$ cat src/rtl/pixel_pkg.sv
// Shared screen geometry, colour constants, pixel record layout and plot-queue state encoding
// for the pixel output path.
package pixel_pkg;

  localparam int SCREEN_X_MAX = 319;
  localparam int SCREEN_Y_MAX = 239;
  localparam int PIXEL_CW     = 3;

  localparam logic [PIXEL_CW-1:0] BLACK  = 3'b000;
  localparam logic [PIXEL_CW-1:0] BULLET = 3'b101;

  typedef struct packed {
    logic [8:0]          x;
    logic [7:0]          y;
    logic [PIXEL_CW-1:0] colour;
  } pixel_t;

  typedef enum logic [1:0] {
    ST_IDLE  = 2'd0,
    ST_DRAIN = 2'd1,
    ST_CLEAR = 2'd2
  } state_e;

endpackage

$ cat src/rtl/pixel_fifo.sv
// Synchronous FIFO holding pending pixel writes; head is visible combinationally
// and occupancy is kept in a registered level counter.
module pixel_fifo
  import pixel_pkg::*;
#(
  parameter int DEPTH = 16,
  parameter int W     = 20
) (
  input  logic                     clk,
  input  logic                     resetn,
  input  logic                     push_i,
  input  logic [W-1:0]             wdata_i,
  input  logic                     pop_i,
  output logic [W-1:0]             rdata_o,
  output logic                     full_o,
  output logic                     empty_o,
  output logic [$clog2(DEPTH):0]   level_o
);

  localparam int AW = $clog2(DEPTH);
  localparam int LW = AW + 1;
  localparam logic [LW-1:0] FULL_LVL = LW'(DEPTH);

  logic [W-1:0]  mem_q [DEPTH];
  logic [AW-1:0] wr_ptr_q, wr_ptr_d;
  logic [AW-1:0] rd_ptr_q, rd_ptr_d;
  logic [LW-1:0] level_q, level_d;
  logic          do_push, do_pop;

  // Guards make the FIFO safe even if a caller pushes when full or pops when empty.
  assign do_push = push_i && (level_q != FULL_LVL);
  assign do_pop  = pop_i && (level_q != '0);

  always_comb begin
    wr_ptr_d = wr_ptr_q;
    rd_ptr_d = rd_ptr_q;
    level_d  = level_q;
    if (do_push) wr_ptr_d = wr_ptr_q + 1'b1;
    if (do_pop)  rd_ptr_d = rd_ptr_q + 1'b1;
    case ({do_push, do_pop})
      2'b10:   level_d = level_q + 1'b1;
      2'b01:   level_d = level_q - 1'b1;
      default: level_d = level_q;
    endcase
  end

  always_ff @(posedge clk or negedge resetn) begin
    if (!resetn) begin
      wr_ptr_q <= '0;
      rd_ptr_q <= '0;
      level_q  <= '0;
    end else begin
      wr_ptr_q <= wr_ptr_d;
      rd_ptr_q <= rd_ptr_d;
      level_q  <= level_d;
    end
  end

  always_ff @(posedge clk) begin
    if (do_push) mem_q[wr_ptr_q] <= wdata_i;
  end

  assign rdata_o = mem_q[rd_ptr_q];
  assign full_o  = (level_q == FULL_LVL);
  assign empty_o = (level_q == '0);
  assign level_o = level_q;

endmodule

$ cat src/rtl/pixel_plot_queue.sv
// Buffers upstream pixel writes and feeds vga_adapter one strobed pixel per cycle,
// with a full-screen raster clear sweep that takes priority over draining.
module pixel_plot_queue
  import pixel_pkg::*;
#(
  parameter int FIFO_DEPTH = 16,
  parameter int X_MAX      = SCREEN_X_MAX,
  parameter int Y_MAX      = SCREEN_Y_MAX,
  parameter int CW         = PIXEL_CW
) (
  input  logic                        clk,
  input  logic                        resetn,
  input  logic                        in_valid,
  output logic                        in_ready,
  input  logic [8:0]                  in_x,
  input  logic [7:0]                  in_y,
  input  logic [CW-1:0]               in_colour,
  input  logic                        clear_req,
  input  logic [CW-1:0]               clear_colour,
  output logic                        clear_busy,
  output logic                        clear_done,
  output logic [8:0]                  vga_x,
  output logic [7:0]                  vga_y,
  output logic [CW-1:0]               vga_colour,
  output logic                        vga_plot,
  output logic [$clog2(FIFO_DEPTH):0] fill_level
);

  localparam int LW = $clog2(FIFO_DEPTH) + 1;
  localparam logic [8:0] X_LAST = 9'(X_MAX);
  localparam logic [7:0] Y_LAST = 8'(Y_MAX);

  typedef struct packed {
    logic [8:0]    x;
    logic [7:0]    y;
    logic [CW-1:0] colour;
  } entry_t;

  entry_t        wr_entry, head;
  logic [$bits(entry_t)-1:0] fifo_rdata;
  logic          fifo_full, fifo_empty;
  logic [LW-1:0] fifo_level;
  logic          in_range, push, pop, sweep_last;

  state_e        state_q;
  logic          rdy_q;
  logic [8:0]    sx_q;
  logic [7:0]    sy_q;
  logic [CW-1:0] clr_col_q;

  // Readiness only looks at registered occupancy, so a same-edge pop never frees a slot early.
  assign in_ready   = rdy_q && !fifo_full;
  assign in_range   = (in_x <= X_LAST) && (in_y <= Y_LAST);
  assign push       = in_valid && in_ready && in_range;
  assign pop        = (state_q == ST_DRAIN) && !clear_req && !fifo_empty;
  assign sweep_last = (sx_q == X_LAST) && (sy_q == Y_LAST);
  assign wr_entry   = {in_x, in_y, in_colour};
  assign head       = fifo_rdata;
  assign fill_level = fifo_level;

  pixel_fifo #(
    .DEPTH (FIFO_DEPTH),
    .W     ($bits(entry_t))
  ) u_fifo (
    .clk     (clk),
    .resetn  (resetn),
    .push_i  (push),
    .wdata_i (wr_entry),
    .pop_i   (pop),
    .rdata_o (fifo_rdata),
    .full_o  (fifo_full),
    .empty_o (fifo_empty),
    .level_o (fifo_level)
  );

  always_ff @(posedge clk or negedge resetn) begin
    if (!resetn) begin
      state_q    <= ST_IDLE;
      rdy_q      <= 1'b0;
      sx_q       <= '0;
      sy_q       <= '0;
      clr_col_q  <= '0;
      vga_x      <= '0;
      vga_y      <= '0;
      vga_colour <= '0;
      vga_plot   <= 1'b0;
      clear_busy <= 1'b0;
      clear_done <= 1'b0;
    end else begin
      rdy_q      <= 1'b1;
      vga_plot   <= 1'b0;
      clear_done <= 1'b0;
      clear_busy <= 1'b0;
      case (state_q)
        ST_IDLE, ST_DRAIN: begin
          if (clear_req) begin
            state_q    <= ST_CLEAR;
            sx_q       <= '0;
            sy_q       <= '0;
            clr_col_q  <= clear_colour;
            clear_busy <= 1'b1;
          end else if (pop) begin
            vga_x      <= head.x;
            vga_y      <= head.y;
            vga_colour <= head.colour;
            vga_plot   <= 1'b1;
            // Leave DRAIN on the pop that takes the last entry with nothing arriving behind it.
            if (fifo_level == LW'(1) && !push) state_q <= ST_IDLE;
            else                               state_q <= ST_DRAIN;
          end else if (!fifo_empty) begin
            state_q <= ST_DRAIN;
          end else begin
            state_q <= ST_IDLE;
          end
        end
        ST_CLEAR: begin
          vga_x      <= sx_q;
          vga_y      <= sy_q;
          vga_colour <= clr_col_q;
          vga_plot   <= 1'b1;
          clear_busy <= 1'b1;
          if (sweep_last) begin
            sx_q       <= '0;
            sy_q       <= '0;
            clear_done <= 1'b1;
            state_q    <= fifo_empty ? ST_IDLE : ST_DRAIN;
          end else if (sx_q == X_LAST) begin
            sx_q <= '0;
            sy_q <= sy_q + 1'b1;
          end else begin
            sx_q <= sx_q + 1'b1;
          end
        end
        default: state_q <= ST_IDLE;
      endcase
    end
  end

endmodule

$ cat config.mk
export PLATFORM = ihp-sg13g2
export DESIGN_NAME = pixel_plot_queue
export DESIGN_NICKNAME = d
export VERILOG_FILES = /design/src/rtl/pixel_pkg.sv /design/src/rtl/pixel_fifo.sv /design/src/rtl/pixel_plot_queue.sv
export SDC_FILE = /design/constraint.sdc
export NUM_CORES = 1
export LEC_CHECK = 0
export BUFFER_PORTS_ARGS = -buffer_cell sg13g2_buf_1
export CORE_MARGIN = 24
export CORE_UTILIZATION = 40
export DETAILED_ROUTE_END_ITERATION = 7
export PLACE_DENSITY = 0.6
export SETUP_SLACK_MARGIN = 0.15
export SLEW_MARGIN = 40
export SYNTH_ARGS = -nofsm -noshare
export SYNTH_HDL_FRONTEND = slang
export SYNTH_HIERARCHICAL = 1
export SYNTH_SLANG_ARGS = --single-unit
$ cat constraint.sdc
create_clock -name clk -period 4.8 [get_ports clk]
set_clock_uncertainty 0.05 [all_clocks]
set_input_delay 0.48 -clock clk [delete_from_list [all_inputs] [get_ports clk]]
set_output_delay 0.48 -clock clk [all_outputs]
set_load 0.01 [all_outputs]
==> results of run 1 <==
==> sequential cells by signal (all words and copies together) (netlist names) <==
| register | cells |
|---|---|
| vga_colour | 3 |
| vga_plot | 1 |
| vga_y | 8 |
| clear_busy | 1 |
| u_fifo/wr_ptr_q | 4 |
| clr_col_q | 3 |
| sy_q | 8 |
| u_fifo/rd_ptr_q | 4 |
| state_q | 2 |
| rdy_q | 1 |
| vga_x | 9 |
| u_fifo/level_o | 5 |
| clear_done | 1 |
| sx_q | 9 |
| u_fifo/mem_q | 320 |
==> final timing paths <==
check,startpoint,end,slack (ns),cells past startpoint
worst max-delay path,in_x[7],u_fifo/mem_q[12][17],1.85,10
worst min-delay path,clr_col_q[2],vga_colour[2],0.23,2
worst max register to register,u_fifo/level_o[3],u_fifo/mem_q[12][17],1.95,11
worst min register to register,clr_col_q[2],vga_colour[2],0.23,2
max in group asynchronous,resetn,vga_y[7],3.34,5
min in group asynchronous,resetn,sy_q[2],0.42,1
==> cells in the final DEF (no fill, tap or decap), drive strengths merged, types with 3 or more instances in the layout <==
cell and n:
nor3 9, dfrbpq 379, a21o 5, xnor2 6, nor4 9, and4 5
nand3 34, or2 19, or3 9, nor2b 25, nand2b 36, inv 14
buf 262, nand2 62, a221oi 3, a22oi 35, mux2 349, nand4 9
mux4 58, and2 5, xor2 4, nor2 28, a21oi 29, o21ai 64
nand3b 9, tiehi 321
==> logic make-up (layout without fill, tap and decap cells) <==
logic type / count (synthesis) / count (layout) / synth area share (%)
muxes: 407 / 407 / 26.1
DFF: 379 / 379 / 56.6
and+or+nand+nor: 262 / 262 / 7.50
buffers and inverters: 143 / 276 / 5.25
AOI/OAI and AO/OA: 136 / 136 / 4.07
xor gates and xnor gates: 10 / 10 / 0.443
other: 2 / 321 / 0.0443
==> area by class of cell <==
| class | instances | area share, % |
|---|---|---|
| sequential | 379 | 49.4 |
| multi-input combinational | 815 | 33.2 |
| clock buffer | 58 | 7.00 |
| tie | 321 | 6.20 |
| timing repair buffer | 204 | 3.95 |
| inverter | 14 | 0.208 |
==> metrics by stage <==
stage	setup slack (ns)	utilization (%)	cell area, µm²
global route	1.57	46.3	37600
CTS	1.82	46.3	37600
global placement	1.55	43.1	34900
detailed placement	1.50	43.1	34900
floorplan	3.03	-	35100
finish	1.85	46.3	37600
==> where the power goes <==
group	switching, µW	internal, µW
clock	935	1760
combinational	398	590
sequential	291	5370
total	1620	7720
==> worst min-delay path: cells and delay by family (launching register included) <==
| kind | cells | cell delay [ns] |
|---|---|---|
| flip-flops | 1 | 0.18 |
| AND/OR/NAND/NOR | 1 | 0.04 |
| AO/OA/AOI/OAI | 1 | 0.04 |
==> routing by layer <==
layer	share of wire (%)	wire [µm]	global-route usage, %
Metal2	52	31800	16.6
Metal3	48	29300	12.4
Metal4	0.91	560	0
Metal5	0.0016	1	0
==> reports/qor.yml, run 1 <==
globalRouteTotalUtil_pct: 7.18
drive_above_1_share_pct: 4.69
cts_htree_levels: 3
synth_top_area_share_pct: 56.6
cellPowerDensity_nw_per_um2: 249
die_area_um2: 112000
max_stage_delay_ns: 0.41
antennaDiodeCount: 0
final.setup.tns_ns: 0
synth.most_common_cell: "dfrbpq_1"
critPathKind: "in2reg"
place_inst: 1733
ant_nets: 0
critPathRequiredTime_ns: 4.90
grt_pass1_wl_um: 92100
ys_seq_elements: 379
core_area_um2: 81100
peakVddDrop_v: 0.00231
cts_buffers: 57
grt_remaining_overflow: 0
grt_pass1_vias: 12000
path_buf_inv: 5
crit_top_cell: "buf_1"
cts_tree: "done"
vias: 10900
slowest_stage: "nor4_2"
worstHoldPathType: "reg2reg"
seqCellArea_um2: 18600
die_w_um: 334
critPathLaunchType: "input pin"
wirelength_um: 61700
worstPathCellList: "buf_1, o21ai_1, and4_1, o21ai_1, buf_1, buf_1, nor4_2, buf_1, buf_1, mux2_1"
max_slew_margin_pct: 65.2
place_congestion: 0.477
netlist_area_um2: 32800
area_growth_pct: 14.6
wl_per_cell_um: 34.5
synth_ff_type: "dfrbpq_1"
total_leakage_power_uw: 2.96
clockBufferDepth: 3
hpwl_um: 45900
crit_fanout: 8
synth_area_leaders: "dfrbpq_1 (57%), mux2_1 (19%), mux4_1 (6.7%), buf_8 (2.1%), o21ai_1 (1.8%)"
ys_warn_count: 4
nNetsFinal: 1819
rsz0062_at_grt: "no"
drtIter0Drc: 548
outcome: "completed"
grt_start_max_net_pins: 9
cts_resized: 0
nFillCells: 4493
period_share_pct: 61.4
cts-root-buf: "buf_16"
clock_latency_ns: 0.28
crit_arrival_ns: 3.05
holdWs_ns: 0.232
syn-instance-count: 1339
drv_fanout: 0
yosys.cell_types.count: 41
crit_path_end_kind: "register"
hold_violations: 0
cts.sinks: 379
rows: 75
vias_per_cell: 6.11
path_clk_slew_ns: 0.02
power_uw: 9340
drc_errors: 0
cap_violations: 0
drv_slew: 0
postCtsHoldBufs: 0
cts_setup_buffers: 0
tap_cells: 0
firstDrtPassIters: 4
fin_crit_ns: 2.95
ys_seq_area_share_pct: 56.6
syn_area_per_cell_um2: 24.5
instances_no_fill: 1791
grt_antenna_before_repair: 0
setup_viol: 0
multi_input_area_um2: 12500
numPortBuffers: 55
dieHeight_um: 334
ys_top_cells_by_count: "dfrbpq_1 (379), mux2_1 (349), o21ai_1 (64), nand2_1 (62), mux4_1 (58)"
fmax_mhz: 339
critical_path.top_delay_family: "buffers and inverters"
initial_core_util_pct: 40.4
tightestPinTransition_ns: 0.872
yosysTopAreaCell: "dfrbpq_1"
pin_count: 56
Power figures use the tool's default switching activity.
==> run 2, diff against run 1 <==
- ABC_AREA: unset -> 1
- clock period: 4.8 -> 2.87 ns (I/O delays scaled with it)
==> run 2 against run 1 <==
  * Sequential cell count did not move
  * Combinational power increased by 75%
  * Power grew 69%
  * Critical endpoint is now u_fifo/mem_q[7][11]
  * Largest cell class unchanged
  * Sequential share of layout area down 0.58 points
  * Design area is 1.2% higher
  * Largest power group unchanged
==> reports/qor.yml, run 2 <==
outcome: "completed"
clock_latency_ns: 0.28  # about the same
crit_arrival_ns: 2.54  # -0.51 ns
drv_fanout: 0  # unchanged
pin_count: 56  # unchanged
r2r_start: "u_fifo/level_o[0]"
place_congestion: 0.495  # +4.0%
post-place-ws_ns: 0.224  # -1.28 ns
synth_area_leaders: "dfrbpq_1 (58%), o21ai_1 (11%), nand2_1 (9.4%), nand3_1 (3.7%), nand2b_1 (2.9%)"
ff2ff_path_depth: 12  # +1
instances_no_fill: 2474  # +38%
ff2ff_setup_slack_ns: 0.42  # -1.53 ns
wirelength_um: 72800  # +18%
peakVddDrop_v: 0.0141  # +510%
cts_tree: "done"
critPathRequiredTime_ns: 2.96  # -1.94 ns
hold_violations: 0  # unchanged
setup_viol: 0  # unchanged
antennaDiodeCount: 0  # unchanged
postCtsHoldBufs: 0  # unchanged
tightestPinTransition_ns: 0.399  # -0.473 ns
area_growth_pct: 18.6
synth_ff_type: "dfrbpq_1"
hpwl_um: 55800  # +22%
cellPowerDensity_nw_per_um2: 415  # +67%
fin_crit_ns: 2.45
dpl_cell_area_um2: 35400  # +1.2%
drc_errors: 0  # unchanged
yosysTopAreaCell: "dfrbpq_1"
drive_above_1_share_pct: 4.85  # +0.16 points
final.setup.tns_ns: 0  # unchanged
regMostFlops: "u_fifo/mem_q"
grt_pass1_wl_um: 109000  # +18%
core_area_um2: 79100  # -2.5%
crit_path_end_kind: "register"
layout_commonest_cell: "nand2_1"
nNetsFinal: 2502  # +38%
grt_pass1_vias: 15200  # +26%
globalRouteTotalUtil_pct: 8.62  # +1.4 points
grt_start_max_net_pins: 9  # unchanged
numPortBuffers: 55  # unchanged
dieHeight_um: 331  # -0.97%
place_inst: 2415  # +39%
synth_top_area_share_pct: 57.9  # +1.3 points
rsz0062_at_grt: "no"
cts-root-buf: "buf_16"
netlist_area_um2: 32000  # -2.2%
setup_ws_ns: 0.416  # -1.44 ns
finish.instance_area_um2: 38000  # +1.2%
hold_end: "clr_col_q[1]"
fmax_mhz: 407
cts_htree_levels: 3  # unchanged
drtIter0Drc: 730  # +33%
synth.most_common_cell: "nand2_1"
wl_per_cell_um: 29.4  # -15%
hold_start: "clear_colour[1]"
yosys.cell_types.count: 30  # -27%
grt_remaining_overflow: 0  # unchanged
critPathKind: "reg2reg"
firstDrtPassIters: 5  # +1
critPathLaunchType: "register"
nFillCells: 4665  # +3.8%
die_w_um: 331  # -0.97%
cap_violations: 0  # unchanged
syn_area_per_cell_um2: 16.5  # -33%
grt_antenna_before_repair: 0  # unchanged
initial_core_util_pct: 40.5  # +0.10 points
syn-instance-count: 1946  # +45%
top_regs: "u_fifo/mem_q x320, sx_q x9, vga_x x9"
largest_reg_flops: 320  # unchanged
ant_nets: 0  # unchanged
period_share_pct: 85.5
total_leakage_power_uw: 2.75  # -7.2%
worstHoldPathType: "in2reg"
ys_seq_elements: 379  # unchanged
max_slew_margin_pct: 84.1  # +19 points
cts_buffers: 57  # unchanged
hold_depth: 3  # +1
die_area_um2: 110000  # -1.9%
crit_fanout: 8  # unchanged
path_clk_slew_ns: 0.02  # about the same
vias: 14900  # +36%
ys_seq_area_share_pct: 57.9  # +1.3 points
vias_per_cell: 6.03  # -1.3%
tap_cells: 0  # unchanged
ys_warn_count: 4  # unchanged
clockBufferDepth: 3  # unchanged
ys_top_cells_by_count: "nand2_1 (414), o21ai_1 (396), dfrbpq_1 (379), nand3_1 (132), buf_1 (105)"
worst_r2r_endpoint: "u_fifo/mem_q[7][11]"
cts.sinks: 379  # unchanged
final_cell_mix: "nand2_1 (414), o21ai_1 (396), dfrbpq_1 (379)"
drv_slew: 0  # unchanged
rows: 74  # -1.3%
## run 2: metal layers
layer	GRT usage, %	wire, µm
Metal4	0.254	2730
Metal5	0	97
Metal3	15.1	34800
Metal2	19.6	35300
## run 2: stage by stage
step                utilization (%)  total power (µW)  hold slack (ns)
global placement               44.7             11200            0.225
detailed placement             44.7             11300            0.229
CTS                            48.1             15800           0.0852
floorplan                         -             10700            0.216
finish                         48.1             15800            0.144
global route                   48.1             16300           0.0854
## run 2: cells by family (layout without fill, tap and decap cells)
logic type      Yosys count  in the layout  synth area share (%)
mux                       9              9                 0.510
flops                   379            379                  57.9
simple gates            795            795                  20.1
other cells               2            321                0.0453
compound gates          530            530                  16.0
buf+inv                 222            431                  5.02
xor+xnor                  9              9                 0.408
## run 2: cell type report
| type | count | area, µm² | area share, % |
|---|---|---|---|
| timing repair buffer | 303 | 2240 | 5.88 |
| inverter | 70 | 392 | 1.03 |
| multi-input combinational | 1343 | 11900 | 31.2 |
| sequential | 379 | 18600 | 48.8 |
| tie | 321 | 2330 | 6.13 |
| clock buffer | 58 | 2630 | 6.92 |
## run 2: timing repair
action,in CTS,in global routing
setup endpoints to repair,0,133
setup buffers,0,1
gates resized for setup,0,1
## run 2: worst max-delay path by stage
stage | from | endpoint | slack, ns | cells past startpoint
after CTS | u_fifo/level_o[0] | u_fifo/mem_q[14][19] | 0.20 | 12
after floorplan | u_fifo/level_o[0] | u_fifo/level_o[4] | 1.17 | 16
final | u_fifo/level_o[0] | u_fifo/mem_q[7][11] | 0.42 | 12
after global placement | u_fifo/level_o[0] | u_fifo/mem_q[14][13] | 0.27 | 12
after detailed placement | u_fifo/level_o[0] | u_fifo/mem_q[14][19] | 0.22 | 12
after global routing | u_fifo/level_o[0] | u_fifo/mem_q[0][8] | 0.21 | 12
## run 2: worst max-delay path: stages, from the launching register on
cell	delay [ns]
dfrbpq_1	0.28
nor2_2	0.11
nand3_1	0.11
inv_1	0.06
nor2b_2	0.15
nand4_1	0.25
inv_1	0.19
nand2_2	0.15
nor3_2	0.15
nand2_1	0.31
buf_4	0.19
buf_1	0.19
o21ai_1	0.13
## run 2: power by group
part | internal [µW] | switching [µW]
Clock | 2940 | 1550
Combinational | 752 | 980
Sequential | 9020 | 511
Total | 12700 | 3050
